**src/rtl/mult_share_arbiter_pkg.sv**
```systemverilog
// Shared constants and tag type for the multiplier-sharing arbiter.
// The tag travels alongside each operation through the external multiplier.
package mult_share_arbiter_pkg;

    localparam int unsigned NUM_REQ   = 4;
    localparam int unsigned ID_W      = 2;
    localparam int unsigned OP_W      = 4;
    localparam int unsigned MUL_LAT   = 5;
    localparam int unsigned TAG_DEPTH = MUL_LAT + 1;
    localparam int unsigned CNT_W     = 4;

    typedef struct packed {
        logic            valid;
        logic [ID_W-1:0] id;
    } tag_t;

endpackage

```
**src/rtl/mult_share_arbiter_rr_arbiter.sv**
```systemverilog
// Round-robin grant selection with a registered pointer.
// The search starts at the pointer and wraps; gnt is combinational.
module mult_share_arbiter_rr_arbiter
    import mult_share_arbiter_pkg::*;
(
    input  logic               clk_i,
    input  logic               rst_i,
    input  logic               hold_i,
    input  logic [NUM_REQ-1:0] req_i,
    output logic [NUM_REQ-1:0] gnt_o,
    output logic [ID_W-1:0]    gnt_id_o,
    output logic               gnt_valid_o
);

    logic [ID_W-1:0] ptr_q, ptr_d;

    always_comb begin
        logic            found;
        logic [ID_W-1:0] sel;
        found       = 1'b0;
        sel         = '0;
        gnt_o       = '0;
        gnt_id_o    = '0;
        gnt_valid_o = 1'b0;
        ptr_d       = ptr_q;
        if (!hold_i && !rst_i) begin
            for (int unsigned off = 0; off < NUM_REQ; off++) begin
                sel = ID_W'((32'(ptr_q) + off) % NUM_REQ);
                if (!found && req_i[sel]) begin
                    found          = 1'b1;
                    gnt_o[sel]     = 1'b1;
                    gnt_id_o       = sel;
                    gnt_valid_o    = 1'b1;
                    ptr_d          = ID_W'((32'(sel) + 1) % NUM_REQ);
                end
            end
        end
    end

    always_ff @(posedge clk_i or posedge rst_i) begin
        if (rst_i) begin
            ptr_q <= '0;
        end else begin
            ptr_q <= ptr_d;
        end
    end

endmodule

```
**src/rtl/mult_share_arbiter.sv**
```systemverilog
// Shares one pipelined multiplier among NUM_REQ requesters; a tag pipeline
// aligned with the multiplier latency routes each product back to its issuer.
module mult_share_arbiter
    import mult_share_arbiter_pkg::*;
(
    input  logic                    clk,
    input  logic                    rst,
    input  logic                    hold,
    input  logic [NUM_REQ-1:0]      req,
    input  logic [NUM_REQ*OP_W-1:0] a_in,
    input  logic [NUM_REQ*OP_W-1:0] b_in,
    output logic [NUM_REQ-1:0]      gnt,
    output logic [OP_W-1:0]         mul_a,
    output logic [OP_W-1:0]         mul_b,
    input  logic [2*OP_W-1:0]       mul_p,
    output logic [NUM_REQ-1:0]      rsp_valid,
    output logic [2*OP_W-1:0]       rsp_p,
    output logic [ID_W-1:0]         rsp_id,
    output logic [CNT_W-1:0]        inflight,
    output logic                    idle
);

    logic [ID_W-1:0]    gnt_id;
    logic               gnt_valid;
    logic [OP_W-1:0]    issue_a, issue_b;
    tag_t               issue_tag;
    tag_t               tag_q [TAG_DEPTH];
    tag_t               ret_tag;
    logic [NUM_REQ-1:0] ret_onehot;

    logic [OP_W-1:0]    mul_a_q, mul_b_q;
    logic [NUM_REQ-1:0] rsp_valid_q;
    logic [2*OP_W-1:0]  rsp_p_q;
    logic [ID_W-1:0]    rsp_id_q;
    logic [CNT_W-1:0]   inflight_q, inflight_d;

    mult_share_arbiter_rr_arbiter u_rr (
        .clk_i       (clk),
        .rst_i       (rst),
        .hold_i      (hold),
        .req_i       (req),
        .gnt_o       (gnt),
        .gnt_id_o    (gnt_id),
        .gnt_valid_o (gnt_valid)
    );

    // Idle slots push zero operands so the multiplier never sees stale data.
    always_comb begin
        issue_a         = '0;
        issue_b         = '0;
        issue_tag.valid = gnt_valid;
        issue_tag.id    = gnt_id;
        if (gnt_valid) begin
            issue_a = a_in[32'(gnt_id)*OP_W +: OP_W];
            issue_b = b_in[32'(gnt_id)*OP_W +: OP_W];
        end
    end

    assign ret_tag = tag_q[TAG_DEPTH-1];

    always_comb begin
        ret_onehot             = '0;
        ret_onehot[ret_tag.id] = 1'b1;
    end

    always_comb begin
        inflight_d = inflight_q;
        case ({gnt_valid, ret_tag.valid})
            2'b10:   inflight_d = inflight_q + 1'b1;
            2'b01:   inflight_d = inflight_q - 1'b1;
            default: inflight_d = inflight_q;
        endcase
    end

    always_ff @(posedge clk or posedge rst) begin
        if (rst) begin
            for (int unsigned k = 0; k < TAG_DEPTH; k++) begin
                tag_q[k] <= '0;
            end
        end else begin
            tag_q[0] <= issue_tag;
            for (int unsigned k = 1; k < TAG_DEPTH; k++) begin
                tag_q[k] <= tag_q[k-1];
            end
        end
    end

    always_ff @(posedge clk or posedge rst) begin
        if (rst) begin
            mul_a_q     <= '0;
            mul_b_q     <= '0;
            rsp_valid_q <= '0;
            rsp_p_q     <= '0;
            rsp_id_q    <= '0;
            inflight_q  <= '0;
        end else begin
            mul_a_q     <= issue_a;
            mul_b_q     <= issue_b;
            inflight_q  <= inflight_d;
            rsp_valid_q <= '0;
            if (ret_tag.valid) begin
                rsp_valid_q <= ret_onehot;
                rsp_p_q     <= mul_p;
                rsp_id_q    <= ret_tag.id;
            end
        end
    end

    assign mul_a     = mul_a_q;
    assign mul_b     = mul_b_q;
    assign rsp_valid = rsp_valid_q;
    assign rsp_p     = rsp_p_q;
    assign rsp_id    = rsp_id_q;
    assign inflight  = inflight_q;
    assign idle      = (inflight_q == '0) && (req == '0);

endmodule

```
**config.mk**
```make
export PLATFORM = ihp-sg13g2
export DESIGN_NAME = mult_share_arbiter
export DESIGN_NICKNAME = d
export VERILOG_FILES = /design/src/rtl/mult_share_arbiter_pkg.sv /design/src/rtl/mult_share_arbiter_rr_arbiter.sv /design/src/rtl/mult_share_arbiter.sv
export SDC_FILE = /design/constraint.sdc
export NUM_CORES = 1
export LEC_CHECK = 0
export CAP_MARGIN = 30
export CORE_MARGIN = 24
export CORE_UTILIZATION = 40
export CTS_CLUSTER_DIAMETER = 150
export DETAILED_ROUTE_END_ITERATION = 8
export DONT_BUFFER_PORTS = 1
export GPL_TIMING_DRIVEN = 0
export PLACE_DENSITY = 0.55
export SKIP_LAST_GASP = 1
export SLEW_MARGIN = 30
export SYNTH_ARGS = -nofsm -noshare
export SYNTH_HDL_FRONTEND = slang
export SYNTH_SLANG_ARGS = --single-unit
export TNS_END_PERCENT = 50
```
**constraint.sdc**
```tcl
create_clock -name clk -period 2.5 [get_ports clk]
set_clock_uncertainty 0.15 [all_clocks]
set_input_delay 0.125 -clock clk [delete_from_list [all_inputs] [get_ports clk]]
set_output_delay 0.125 -clock clk [all_outputs]
set_load 0.01 [all_outputs]
```
Word-level counts from Yosys, hierarchy flattened:

Cells that the tools add are included.

* bits in writable memories: 0
* ROM bits: 0
* input port bits: 47
* bits in registers: 46
* memories kept: 0
* latch bits: 0
* output and inout port bits: 31

* div/mod/pow operators: 0
* multiplexer cells: 49
* magnitude comparators: 10
* shift-type cells: 2
* reduce and logical (&&, ||, !) cells: 20
* add/subtract/negate cells: 8
* multipliers: 0
* bitwise operators: 3
* equality and inequality tests: 2

Operators with widths (count)
* two-way mux 4 bit: 11
* indexed part select 16 x 5 -> 4 bit: 2
* two-way mux 1 bit: 19
* two-way mux 2 bit: 9
* < comparator 2 x 3 -> 1 bit (second input constant): 5
* OR 4 bit: 3
* demux 1 bit (select 2 bit): 5
* greater-or-equal comparator 2 x 1 -> 1 bit (second input constant): 5
* logical AND 1 bit: 10
* adder 2 x 1 -> 2 bit (second input constant): 4
* binary-select mux 1 bit (select 2 bit): 4
* logical NOT 4 bit: 2
* case mux 4 bit (2 select lines): 1
* logical NOT 1 bit: 5
* adder 2 bit (second input constant): 2
* adder 4 x 1 -> 4 bit (second input constant): 1
* nonzero test 4 bit: 1
* subtractor 4 x 1 -> 4 bit (second input constant): 1
* equality test 2 x 1 -> 1 bit (second input constant): 1
* equality test 2 bit (second input constant): 1
* AND reduction 2 bit: 1
* nonzero test 2 bit: 1

Depth between registers and ports, before layout:

Gate-level depths: netlist of the first run.

* word-level depth: 18
* depth in mapped cells: 8
* mapped depth without buffers: 5

Cells and area by module:

From an unflattened synthesis of the first run, not the netlist that was laid out.

* cell total of the unflattened synthesis: 172
* area total of the unflattened synthesis: 3946.2 µm²

Modules (own cells, without submodules)
* mult_share_arbiter: area each 3099.0 µm², instances 1, seq. area each 2155.5 µm², cells an instance 106
* mult_share_arbiter_rr_arbiter: area each 847.3 µm², instances 1, seq. area each 98.0 µm², cells an instance 66

Worst setup path before layout of the first run:

Ideal clock, no wire load.

* path type: register -> register
* start: register u_rr.ptr_q[1]
* end: register mul_a_q[0] (netlist: mul_a[0])
* path slack: 1321 ps
* cell stages (with the launch flop): 9
* arrival time: 902 ps
* library setup time: 127 ps
* data required time: 2223 ps
* buffers on the path: 3
* cells stage by stage: dfrbpq_1 -> buf_8 -> nand2b_2 -> a21oi_2 -> or3_1 -> buf_4 -> or2_1 -> buf_4 -> o21ai_1

* cells in the longest elaborated chain, start to end: 18
* elaborated cells on any way between the ends: 34
* those cells by class: 3 x add/sub; 1 x shift; 24 x mux; 6 x reduce/logical

RTL lines
* from (decl): line mult_share_arbiter_rr_arbiter.sv:15 `logic [ID_W-1:0] ptr_q, ptr_d;`
* from (signal assigned): line mult_share_arbiter_rr_arbiter.sv:44 `ptr_q <= ptr_d;`
* binary-select mux 1 bit (select 2 bit): line mult_share_arbiter_rr_arbiter.sv:29 `if (!found && req_i[sel]) begin`
* two-way mux 1 bit (not written as such): line mult_share_arbiter_rr_arbiter.sv:29
* two-way mux 1 bit: line mult_share_arbiter_rr_arbiter.sv:29
* two-way mux 1 bit: line mult_share_arbiter_rr_arbiter.sv:26 `if (!hold_i && !rst_i) begin`
* logical NOT 1 bit: line mult_share_arbiter_rr_arbiter.sv:29
* logical AND 1 bit: line mult_share_arbiter_rr_arbiter.sv:29
* two-way mux 1 bit: line mult_share_arbiter_rr_arbiter.sv:29
* two-way mux 1 bit: line mult_share_arbiter_rr_arbiter.sv:26
* [3 not listed]
* two-way mux 1 bit: line mult_share_arbiter_rr_arbiter.sv:26
* logical NOT 1 bit: line mult_share_arbiter_rr_arbiter.sv:29
* logical AND 1 bit: line mult_share_arbiter_rr_arbiter.sv:29
* two-way mux 2 bit: line mult_share_arbiter_rr_arbiter.sv:29
* two-way mux 2 bit: line mult_share_arbiter_rr_arbiter.sv:26
* indexed part select 16 x 5 -> 4 bit: line mult_share_arbiter.sv:54 `issue_a = a_in[32'(gnt_id)*OP_W +: OP_W];`
* two-way mux 4 bit (*): line mult_share_arbiter.sv:53 `if (gnt_valid) begin`
* named net issue_a[0]: line mult_share_arbiter.sv:25 `logic [OP_W-1:0] issue_a, issue_b;`
* to (signal assigned): line mult_share_arbiter.sv:97 `mul_a_q <= issue_a;`
* to (decl): line mult_share_arbiter.sv:31 `logic [OP_W-1:0] mul_a_q, mul_b_q;`

Mark *: on every way through the listed nets, which the timed path passes. The rest lies on a longest branch. The select of a mux whose other input is x is not followed.
A chain may end at the register's enable or synchronous reset.

Worst setup path after layout of the first run:

* start: register u_rr.ptr_q[0]
* end: register mul_b_q[1] (netlist: mul_b[1])

* cells in the longest elaborated chain, start to end: 18
* elaborated cells on any way between the ends: 34
* those cells by class: 3 x add/sub; 1 x shift; 24 x mux; 6 x reduce/logical

RTL lines
* binary-select mux 1 bit (select 2 bit): line mult_share_arbiter_rr_arbiter.sv:29
* two-way mux 1 bit (not written as such): line mult_share_arbiter_rr_arbiter.sv:29
* two-way mux 1 bit: line mult_share_arbiter_rr_arbiter.sv:29
* two-way mux 1 bit: line mult_share_arbiter_rr_arbiter.sv:26
* logical NOT 1 bit: line mult_share_arbiter_rr_arbiter.sv:29
* logical AND 1 bit: line mult_share_arbiter_rr_arbiter.sv:29
* two-way mux 1 bit: line mult_share_arbiter_rr_arbiter.sv:29
* two-way mux 1 bit: line mult_share_arbiter_rr_arbiter.sv:26
* [3 not listed]
* two-way mux 1 bit: line mult_share_arbiter_rr_arbiter.sv:26
* logical NOT 1 bit: line mult_share_arbiter_rr_arbiter.sv:29
* logical AND 1 bit: line mult_share_arbiter_rr_arbiter.sv:29
* two-way mux 2 bit: line mult_share_arbiter_rr_arbiter.sv:29
* two-way mux 2 bit: line mult_share_arbiter_rr_arbiter.sv:26
* indexed part select 16 x 5 -> 4 bit: line mult_share_arbiter.sv:55 `issue_b = b_in[32'(gnt_id)*OP_W +: OP_W];`
* two-way mux 4 bit (*): line mult_share_arbiter.sv:53
* named net issue_b[1]: line mult_share_arbiter.sv:25
* to (signal assigned): line mult_share_arbiter.sv:98 `mul_b_q <= issue_b;`
* to (decl): line mult_share_arbiter.sv:31

Marks and branches as above.

==> summary.md, run 1 <==
| Metric | Value |
|---|---|
| Outcome | `completed` |
| Fin. Hold Viols | `0` |
| Post-synthesis compound-gate area fraction | `0.137` |
| DIE WIDTH | `around 150 um` |
| Top cells by area, synth | `dfrbpq_1 57%, a21oi_1 4.3%, mux2_1 4.1%` |
| Hold worst-path end | `tag_q[6]` |
| Gr ovfl total | `0` |
| Num CTS Buffers | `9` |
| Min-delay src | `tag_q[9]` |
| DR pass1 iterations | `4` |
| CTS root buf | `buf_4` |
| Vias in the first global route | `approximately 1,900` |
| Synth Instances | `between 200 and 250` |
| RSZ-0062 raised after global routing | `false` |
| # rows | `25` |
| Clock sinks | `46` |
| Pwr Density | `about 420 nW/um2` |
| WL/cell | `approximately 32 um` |
| Register bit total from synthesis | `between 40 and 50` |
| Critical path capture point type | `flop` |
| Setup TNS | `0 ns` |
| Post-route clock period utilization | `0.943` |
| Slew Limit Fails | `0` |
| DR vias/cell | `roughly 6.6` |
| Max-fanout violation count | `0` |
| CP bufs+invs | `7` |
| Max incr delay on CP | `between 0.4 and 0.5 ns` |
| Fin nets | `about 320` |
| Lkg Pwr | `around 320 nW` |
| Netlist Area Pre-Place | `approximately 4000 um2` |
| Critical path depth | `12` |
| Simple-Gate Fraction of Synth Area | `0.155` |
| Mux contribution to synthesized area | `0.0410` |
| FF-to-FF setup slack | `around 0.14 ns` |
| Worst endpoint required time | `~2.5 ns` |
| CTS Buffer Depth | `2` |
| Post-synth top cells | `46 x dfrbpq_1, 19 x a21oi_1, 17 x inv_1, 17 x o21ai_1, 11 x a22oi_1` |
| Final ANT Viol Nets | `0` |
| Port-buffer cells | `0` |
| Largest net degree at the start of global routing | `10` |
| H-tree Lvls | `3` |
| Crit Path Class | `reg -> reg` |
| Critical Path Start Type | `flop` |
| Crit-path cells | `buf_4 -> buf_2 -> nor2b_1 -> a221oi_1 -> buf_2 -> buf_8 -> buf_1 -> a21oi_1 -> a21oi_1 -> dlygate4sd3_1 -> o21ai_1 -> dlygate4sd3_1` |
| HP Class | `reg -> reg` |
| WL final | `8.80 mm` |
| Most frequent cell after synthesis | `dfrbpq_1` |
| Antenna Cells | `0` |
| Die area | `approximately 22,000 um2` |
| Residual DRC count | `0` |
| Tapcells | `0` |
| First DRT Iteration DRCs | `199` |
| Initial antenna violation count | `0` |
| Core area | `around 9400 um2` |
| Share of layout cells above drive strength 1 | `0.102` |
| Placer congestion estimate | `a little under 0.6` |
| CTS tree | `built` |
| Data arrival, critical path | `about 2.3 ns` |
| Starting density of the core | `0.425` |
| VDD IR max | `around 3400 uV` |
| Routed vias | `1,801` |
| Io pins | `just under 80` |
| Worst path slowest cell | `dlygate4sd3_1` |
| Main combinational cell family by area after synthesis | `simple AND/OR/NAND/NOR gates` |
| DP Cell Count | `between 200 and 250` |
| Synth cell types | `30` |
| R2R Path End | `mul_b[1]` |
| MaxCap Viol Count | `0` |
| Syn_nets | `around 260` |
| Synth warn | `1` |
| Die height | `~150 um` |
| Crit-path leading delay family | `buffers and inverters` |
| CTS clk-pin slew, worst paths | `~0.050 ns` |
| Worst R2R Path Depth | `12` |
| Average size of a mapped cell | `between 15 and 20 um2` |
| Top FF cell, synth | `dfrbpq_1` |
| Gr usage total | `0.0574` |
| Max frequency | `~420 MHz` |
| Synthesis-to-finish area growth | `20.8%` |
| Register area share after synthesis | `0.565` |
| Slew @ Worst Pin | `roughly 0.32 ns` |
| Cell Count, Final, Fillers Out | `about 270` |
| Post-synthesis xor/xnor area fraction | `0.0219` |
| Period minus WS final | `2.36 ns` |
| Setup violators final | `0` |
| Global-route wire length before repair | `~14 mm` |
| Post-synth top area share | `0.565` |
| Post-CTS Setup Bufs | `0` |
| Critical-path maximum fanout | `8` |
| Post-DP HPWL | `roughly 6.8 mm` |
| Worst r2r src | `u_rr.ptr_q[0]` |
| Clock Latency Late Sink | `0.22 ns` |
| Slew headroom | `0.873` |
| Leading area contributor after synthesis | `dfrbpq_1` |
| Hold Path Stages | `0` |
## cell usage in the layout (no fill, tap or decap), types with 3 or more instances in the layout
cell type      count
and4_1             8
nor3_1             4
nand2_1            7
a221oi_1           5
a22oi_1           11
buf_8              5
buf_1             21
or2_1              3
a21oi_1           19
o21ai_1           17
xnor2_1            4
buf_2              5
nor2b_1            8
and2_1             8
inv_1             19
dlygate4sd3_1     33
buf_4             13
nor4_1             4
dfrbpq_1          46
mux2_1             9
nor2_1            10
## final cells by class
type                            instances  area [um2]
Fill cell                             510        4570
Clock buffer                            9         131
Inverter                               17        92.5
Clock inverter                          2        10.9
Timing Repair Buffer                   53         688
Sequential cell                        46        2250
Buffer                                 15         225
Multi-Input combinational cell        132        1420
## per-layer routing
metal	wire, um	GRT usage	part of all wire
Metal5	0	0	0
Metal4	275	0	0.031
Metal3	3740	0.0842	0.42
Metal2	4790	0.153	0.54
## power by group
group / switching, mW / internal (mW)
sequential: 0.0851 / 1.16
clock: 0.148 / 0.135
combinational: 0.229 / 0.270
total: 0.462 / 1.57
## worst register-to-register path: cells and delay by family (launching register included)
| kind | cells | stage delay [ns] |
|---|---|---|
| AOI/OAI and AO/OA | 4 | 0.40 |
| buffers and inverters | 7 | 1.43 |
| DFF | 1 | 0.21 |
| and+or+nand+nor | 1 | 0.05 |
## through the flow
stage	hold slack (ns)	area [um2]	setup WS, ns	utilization	total power [mW]
after floorplan	0.0336	3990	1.21	-	1.55
after global placement	0.0351	3990	0.983	0.425	1.62
after detailed placement	0.0342	4130	0.700	0.440	1.66
after CTS	0.0406	4810	0.171	0.512	2.03
after global routing	0.0504	4820	0.0200	0.513	2.13
final	0.0420	4820	0.142	0.513	2.03
## cells by family (layout without fill, tap and decap cells)
group,Yosys count,after routing
XOR/XNOR,6,6
multiplexers,9,9
AND/OR/NAND/NOR,63,63
AO/OA/AOI/OAI,54,54
buffers and inverters,32,96
flip-flops,46,46
## worst max-delay path by stage
| stage | slack (ns) | from | end |
|---|---|---|---|
| 3_3_place_gp | 0.98 | rst | rsp_p[1] |
| 4_1_cts | 0.17 | u_rr.ptr_q[0] | mul_b[3] |
| 3_5_place_dp | 0.70 | u_rr.ptr_q[1] | mul_a[0] |
| 6_report | 0.14 | u_rr.ptr_q[0] | mul_b[1] |
| 2_1_floorplan | 1.21 | rst | inflight[0] |
| 5_1_grt | 0.02 | u_rr.ptr_q[0] | mul_b[1] |
## sequential cells by signal (all words and copies together) (netlist names)
| signal | flops |
|---|---|
| inflight | 4 |
| rsp_p | 8 |
| mul_a | 4 |
| tag_q | 15 |
| ret_tag | 3 |
| rsp_id | 2 |
| mul_b | 4 |
| rsp_valid | 4 |
| u_rr.ptr_q | 2 |
## what timing repair did
item,CTS,global route
hold endpoints to repair,17,0
resized for setup,0,2
setup endpoints to repair,0,4
hold buffers,33,0
Note: power is estimated with default switching activity, not from simulation.
==> inputs of run 2 (changes only) <==
Settings changed: CAP_MARGIN 30 to unset, SYNTH_HIERARCHICAL set to 1.
==> summary.md, run 2 <==
| Metric | Value |
|---|---|
| Critical Path Start Type | `input port` |
| Most common cell after layout, fill and taps aside | `dfrbpq_1` |
| Initial antenna violation count | `0 (unchanged)` |
| Max-fanout violation count | `0 (unchanged)` |
| Io pins | `78 (unchanged)` |
| Total power | `1.86 mW (-8.6%)` |
| Vias in the first global route | `1,486 (-22%)` |
| Finished Cell Area | `4370 um2 (-9.3%)` |
| Metal3 wire length | `3.42 mm (-8.5%)` |
| Register area share after synthesis | `0.571 (+0.00567)` |
| Int Pwr | `1.48 mW (-5.9%)` |
| CTS Buffer Depth | `2 (unchanged)` |
| Core area | `9340 um2 (-0.48%)` |
| Antenna Cells | `0 (unchanged)` |
| Lkg Pwr | `339 nW (+5.7%)` |
| Main combinational cell family by area after synthesis | `simple AND/OR/NAND/NOR gates` |
| Post-synthesis xor/xnor area fraction | `0.0184 (-0.00346)` |
| Clock Latency Late Sink | `0.22 ns (about the same)` |
| Setup TNS | `0 ns (unchanged)` |
| Sequential share of power | `0.656 (+0.041)` |
| Leading area contributor after synthesis | `dfrbpq_1` |
| Crit-path leading delay family | `buffers and inverters` |
| Period minus WS final | `1.54 ns (-0.817 ns)` |
| MaxCap Viol Count | `0 (unchanged)` |
| Most frequent cell after synthesis | `dfrbpq_1` |
| Post-route clock period utilization | `0.617 (-0.327)` |
| Worst path slowest cell | `dlygate4sd3_1` |
| Net Sw Frac | `0.204 (-0.0231)` |
| Num CTS Buffers | `9 (unchanged)` |
| Final ANT Viol Nets | `0 (unchanged)` |
| Placer congestion estimate | `0.606 (+2.8%)` |
| WL/cell | `34.6 um (+7.7%)` |
| Final Util | `0.468 (-0.0453)` |
| Slew Limit Fails | `0 (unchanged)` |
| Register bit total from synthesis | `46 (unchanged)` |
| # rows | `25 (unchanged)` |
| CP bufs+invs | `3 (-4)` |
| Hold Slack | `0.0216 ns (-0.0203 ns)` |
| Post-synth top area share | `0.571 (+0.00567)` |
| Die height | `147 um (-0.34%)` |
| Post-synthesis compound-gate area fraction | `0.0611 (-0.0762)` |
| Switching pwr | `380 uW (-18%)` |
| Post-DP HPWL | `5.89 mm (-13%)` |
| CTS clk-pin slew, worst paths | `0.04 ns (about the same)` |
| Worst endpoint required time | `2.45 ns (about the same)` |
| Largest net degree at the start of global routing | `9 (-1)` |
| HP Class | `in -> reg` |
| Wire length on Metal4 | `35 um (-87%)` |
| Mux contribution to synthesized area | `0.137 (+0.0965)` |
| Slew @ Worst Pin | `0.221 ns (-0.0980 ns)` |
| Critical-path maximum fanout | `8 (unchanged)` |
| Top FF cell, synth | `dfrbpq_1` |
| Syn_nets | `219 (-15%)` |
| Port-buffer cells | `0 (unchanged)` |
| CTS tree | `built` |
| Max incr delay on CP | `0.39 ns (-0.02 ns)` |
| First DRT Iteration DRCs | `85 (-57%)` |
| Starting density of the core | `0.422 (-0.00221)` |
| Synth cell types | `33 (+10%)` |
| Gr ovfl total | `0 (unchanged)` |
| Crit Path Class | `in -> reg` |
| Crit-path cells | `dlygate4sd3_1 -> nor2_2 -> nor2b_1 -> buf_2 -> buf_1 -> nor2_1 -> mux2_1 -> xor2_1` |
| Critical path capture point type | `flop` |
| Synth warn | `4 (+3)` |
| Die area | `21,700 um2 (-0.67%)` |
| Max frequency | `649 MHz (+53%)` |
| Placed cell area | `4050 um2 (-2.0%)` |
| Synth Instances | `172 (-18%)` |
| Slew headroom | `0.912 (+0.0391)` |
| Routed vias | `1,376 (-24%)` |
| H-tree Lvls | `3 (unchanged)` |
| Post-CTS Setup Bufs | `0 (unchanged)` |
| Pwr Density | `425 nW/um2 (+0.70%)` |
| VDD IR max | `3690 uV (+9.1%)` |
| CTS root buf | `buf_4` |
| Metal2 Wirelength | `3.74 mm (-22%)` |
| Gr usage total | `0.0470 (-0.0104)` |
| Max reg flops | `15 (unchanged)` |
| Setup violators final | `0 (unchanged)` |
| Share of layout cells above drive strength 1 | `0.139 (+0.0372)` |
| Netlist Area Pre-Place | `3950 um2 (-1.0%)` |
| Residual DRC count | `0 (unchanged)` |
| WL final | `7.20 mm (-18%)` |
| Final-layout fill cell count | `527 (+3.3%)` |
| DIE WIDTH | `147 um (-0.34%)` |
| Most flops, register | `tag_q` |
| Combinational Power Share | `0.193 (-0.053)` |
| Top cells by area, synth | `dfrbpq_1 57%, mux4_1 8.7%, mux2_1 5.1%` |
| Average size of a mapped cell | `22.9 um2 (+21%)` |
| Outcome | `completed` |
| Clock power share | `0.151 (+0.012)` |
| Clock sinks | `46 (unchanged)` |
| DR vias/cell | `6.62 (+0.64%)` |
| Tapcells | `0 (unchanged)` |
| DR pass1 iterations | `4 (unchanged)` |
| Post-synth top cells | `46 x dfrbpq_1, 11 x and2_1, 11 x mux2_1, 11 x o21ai_1, 10 x nor2b_1` |
| Synthesis-to-finish area growth | `10.7%` |
| Data arrival, critical path | `1.49 ns (-0.82 ns)` |
| Simple-Gate Fraction of Synth Area | `0.149 (-0.00534)` |
| Fin nets | `255 (-21%)` |
| Fin. Hold Viols | `0 (unchanged)` |
| RSZ-0062 raised after global routing | `false` |
| Commonest cells after routing, fill and taps aside | `46 x dfrbpq_1, 14 x buf_1` |
| Global-route wire length before repair | `11.0 mm (-20%)` |
[run 2: worst paths after layout]
path / from / end / slack (ns) / depth (start not counted)
hold reg to reg: tag_q[7] / tag_q[4] / 0.04 / 0
setup / recovery: rst / inflight[1] / 0.96 / 8
max in group asynchronous: rst / mul_b[0] / 1.66 / 4
hold / removal: a_in[2] / mul_a[2] / 0.02 / 2
min in group asynchronous: rst / mul_b[3] / 0.03 / 2
setup reg to reg: u_rr/ptr_q[1] / mul_b[3] / 1.03 / 8
[run 2: kinds of logic (layout without fill, tap and decap cells)]
group | count (synthesis) | count (layout)
xor gates and xnor gates | 5 | 5
and+or+nand+nor | 59 | 59
muxes | 20 | 20
buffers and inverters | 18 | 54
DFF | 46 | 46
AOI/OAI and AO/OA | 24 | 24
[run 2: what timing repair did]
item	4_1_cts	5_1_grt
endpoints found under the hold margin	13	0
hold buffers	11	0
gates resized for setup	0	0
[run 2: through the flow]
stage                     worst slack, ns  instances
after global placement               1.05        172
after detailed placement             1.04        186
after CTS                           0.954        208
final                               0.959        208
after global routing                0.880        208
after floorplan                      1.22        172
[run 2: power by group through the flow]
| stage | Combinational (mW) | Clock [mW] | Sequential [mW] |
|---|---|---|---|
| finish | 0.359 | 0.280 | 1.22 |
| global route | 0.391 | 0.315 | 1.23 |
| CTS | 0.358 | 0.289 | 1.22 |
| detailed placement | 0.345 | 0 | 1.23 |
| global placement | 0.322 | 0 | 1.23 |
| floorplan | 0.292 | 0 | 1.21 |
[run 2: metal layers]
metal / vias up / part of all wire / global-route usage
Metal1: 723 / - / -
Metal2: 640 / 0.52 / 0.117
Metal3: 13 / 0.47 / 0.0756
Metal4: 0 / 0.0049 / 0
Metal5: - / 0 / 0
[run 2: final cells by class]
cell class                      count  area (um2)  area share
Buffer                             11         207      0.0473
Clock buffer                        9         131      0.0299
Clock inverter                      2        10.9     0.00249
Inverter                            7        39.9     0.00914
Multi-Input combinational cell    108        1450       0.331
Sequential cell                    46        2250       0.516
Timing Repair Buffer               25         281      0.0644
[run 2: worst register-to-register path: stages (launching register included)]
cell,delay [ns]
dfrbpq_1,0.20
buf_8,0.08
buf_1,0.14
inv_2,0.13
nand2_1,0.07
a21oi_1,0.14
buf_8,0.14
mux4_1,0.23
and2_1,0.08
==> inputs of run 3 (changes only) <==
Settings changed: ABC_AREA set to 1, PLACE_DENSITY 0.55 to 0.57.
Clock period 2.5 ns to 1.4 ns, I/O delays scaled along.
==> summary.md, run 3 <==
| Metric | Value |
|---|---|
| Setup violators final | `17 (+17)` |
| Area of the multi-input gates | `1850 um2 (+28%)` |
| Crit-path cells | `buf_8 -> buf_16 -> xnor2_1 -> nand2_1 -> nand2_1 -> nand2_2 -> nand2_2 -> o21ai_1 -> nor2_1 -> buf_4 -> buf_16 -> inv_16 -> buf_16 -> buf_16 -> o21ai_1 -> a21oi_1` |
| Slew Limit Fails | `0 (unchanged)` |
| Starting density of the core | `0.412 (-0.0105)` |
| Critical Path Start Type | `flop` |
| Critical path capture point type | `flop` |
| Pwr Density | `847 nW/um2 (+99%)` |
| Worst R2R Path Depth | `16 (+8)` |
| Metal3 GRT Util | `0.0829 (+0.00721)` |
| Final WS setup | `-0.472 ns (-1.43 ns)` |
| Max incr delay on CP | `0.22 ns (-0.17 ns)` |
| Worst endpoint required time | `1.34 ns (-1.11 ns)` |
| Crit-path leading delay family | `buffers and inverters` |
| Metal2 usage | `0.148 (+0.0313)` |
| Tapcells | `0 (unchanged)` |
| CTS clk-pin slew, worst paths | `0.05 ns (about the same)` |
| Register area share after synthesis | `0.515 (-0.0563)` |
| Top cells by area, synth | `dfrbpq_1 51%, nand2_1 9.3%, a21oi_1 4.8%` |
| Global-route wire length before repair | `14.7 mm (+33%)` |
| Post-route clock period utilization | `1.34` |
| DR pass1 iterations | `6 (+2)` |
| CTS root buf | `buf_4` |
| Gr busiest metal | `Metal2` |
| CTS Buffer Depth | `2 (unchanged)` |
| Failing checks | `setup timing` |
| Clock Latency Late Sink | `0.22 ns (about the same)` |
| Post-synth top area share | `0.515 (-0.0563)` |
| Data arrival, critical path | `1.81 ns (+0.32 ns)` |
| Max frequency | `~530 MHz` |
| RSZ-0062 raised after global routing | `true` |
| MaxCap Viol Count | `0 (unchanged)` |
| Netlist Area Pre-Place | `4380 um2 (+11%)` |
| Fin. Hold Viols | `0 (unchanged)` |
| Critical path depth | `16 (+8)` |
| VDD IR max | `7370 uV (+100%)` |
| Post-synth top cells | `56 x nand2_1, 46 x dfrbpq_1, 30 x inv_1` |
| Antenna Cells | `0 (unchanged)` |
| Final-layout fill cell count | `565 (+7.2%)` |
| Num CTS Buffers | `9 (unchanged)` |
| Largest net degree at the start of global routing | `9 (unchanged)` |
| Period minus WS final | `between 1.5 and 2 ns` |
| Syn_nets | `330 (+51%)` |
| Slew @ Worst Pin | `0.225 ns (+0.00326 ns)` |
| Outcome | `complete, but fails checks` |
| WL final | `9.76 mm (+36%)` |
| DR vias/cell | `5.57 (-16%)` |
| Synth warn | `4 (unchanged)` |
| Metal4 GRT Util | `0 (unchanged)` |
| Commonest cells after routing, fill and taps aside | `46 x nand2_1, 44 x dfrbpq_1, 42 x dlygate4sd3_1, 36 x buf_1, 31 x inv_1` |
| CTS tree | `built` |
| Synth Instances | `283 (+65%)` |
| Critical-path maximum fanout | `8 (unchanged)` |
| DIE WIDTH | `153 um (+3.6%)` |
| Fin nets | `425 (+67%)` |
| Slew headroom | `0.910 (-0.00130)` |
| Residual DRC count | `0 (unchanged)` |
| Most flops, register | `tag_q` |
| Gr usage total | `0.0559 (+0.00889)` |
| Initial antenna violation count | `0 (unchanged)` |
| CP dominant cell by count | `buf_16` |
| Pre-CTS setup slack | `-0.959 ns (-2.00 ns)` |
| Most frequent cell after synthesis | `nand2_1` |
| Final Util | `0.562 (+0.0943)` |
| Placer congestion estimate | `0.532 (-12%)` |
| Routed vias | `2,132 (+55%)` |
| Lkg Pwr | `342 nW (+0.97%)` |
| Synth cell types | `25 (-24%)` |
| Port-buffer cells | `0 (unchanged)` |
| Die height | `153 um (+3.6%)` |
| H-tree Lvls | `3 (unchanged)` |
| Crit Path Class | `reg -> reg` |
| Average size of a mapped cell | `15.5 um2 (-33%)` |
| Gr ovfl total | `0 (unchanged)` |
| Io pins | `78 (unchanged)` |
| Core area | `10,600 um2 (+14%)` |
| Most common cell after layout, fill and taps aside | `nand2_1` |
| Register bit total from synthesis | `46 (unchanged)` |
| Clock sinks | `46 (unchanged)` |
| Post-DP HPWL | `6.91 mm (+17%)` |
| Max-fanout violation count | `0 (unchanged)` |
| WL/cell | `25.5 um (-26%)` |
| Storage cell area | `2260 um2 (+0.16%)` |
| Hold Path Stages | `0 (-2)` |
| First DRT Iteration DRCs | `86 (+1.2%)` |
| Synthesis-to-finish area growth | `36.4%` |
| Leading area contributor after synthesis | `dfrbpq_1` |
| # rows | `27 (+8.0%)` |
| Die area | `23,300 um2 (+7.3%)` |
| Worst path slowest cell | `dfrbpq_2` |
| CP bufs+invs | `7 (+4)` |
| HP Class | `reg -> reg` |
| Final ANT Viol Nets | `0 (unchanged)` |
| Vias in the first global route | `2,145 (+44%)` |
| Share of layout cells above drive strength 1 | `0.204 (+0.0642)` |
| Top FF cell, synth | `dfrbpq_1` |
| Max reg flops | `15 (unchanged)` |
| Setup TNS | `-5.27 ns (-5.27 ns)` |
[run 3: worst paths after layout]
check / slack, ns / to / start
setup / recovery: -0.47 / mul_b[2] / u_rr/ptr_q[0]
setup reg to reg: -0.47 / mul_b[2] / u_rr/ptr_q[0]
hold reg to reg: 0.04 / tag_q[14] / tag_q[17]
max in group asynchronous: 0.66 / rsp_p[2] / rst
min in group asynchronous: 0.11 / inflight[2] / rst
hold / removal: 0.04 / tag_q[14] / tag_q[17]
[run 3: where the power goes]
group / internal [mW] / total (mW) / switching [mW]
sequential: 2.26 / 2.46 / 0.197
combinational: 1.04 / 2.05 / 1.01
clock: 0.280 / 0.559 / 0.278
total: 3.58 / 5.06 / 1.49
[run 3: what timing repair did]
item,CTS,global route
endpoints found under the setup margin,21,18
endpoints found under the hold margin,21,0
hold buffers,42,0
resized for setup,34,16
setup buffers,21,8
pin swaps,15,11
[run 3: layout make-up]
type,instances,area share
flip-flops and latches,46,0.378
multi-input cells,193,0.310
repair buffers,84,0.204
plain buffers,10,0.0404
inverters,34,0.0377
clock buffers,14,0.0279
clock inverters,2,0.00182
[run 3: cell families (layout without fill, tap and decap cells)]
family                    after synthesis  after routing  synth area share
DFF                                    46             46             0.515
buffers and inverters                  44            144            0.0825
muxes                                   8              8            0.0332
xor gates and xnor gates                4              4            0.0133
AOI/OAI and AO/OA                      39             39            0.0833
and+or+nand+nor                       142            142             0.273
[run 3: per-layer routing]
layer | wire length, um | up-vias
Metal1 | - | 1129
Metal2 | 5550 | 963
Metal3 | 4030 | 40
Metal4 | 178 | 0
Metal5 | 0 | -
[run 3: per-stage QoR]
step                cells  area [um2]  hold WS (ns)  power (mW)
floorplan             283        4460        0.0336        3.57
global placement      283        4460        0.0340        3.86
detailed placement    300        4580        0.0342        3.91
CTS                   379        5840        0.0437        4.94
global route          383        5970        0.0489        5.36
finish                383        5970        0.0433        5.06
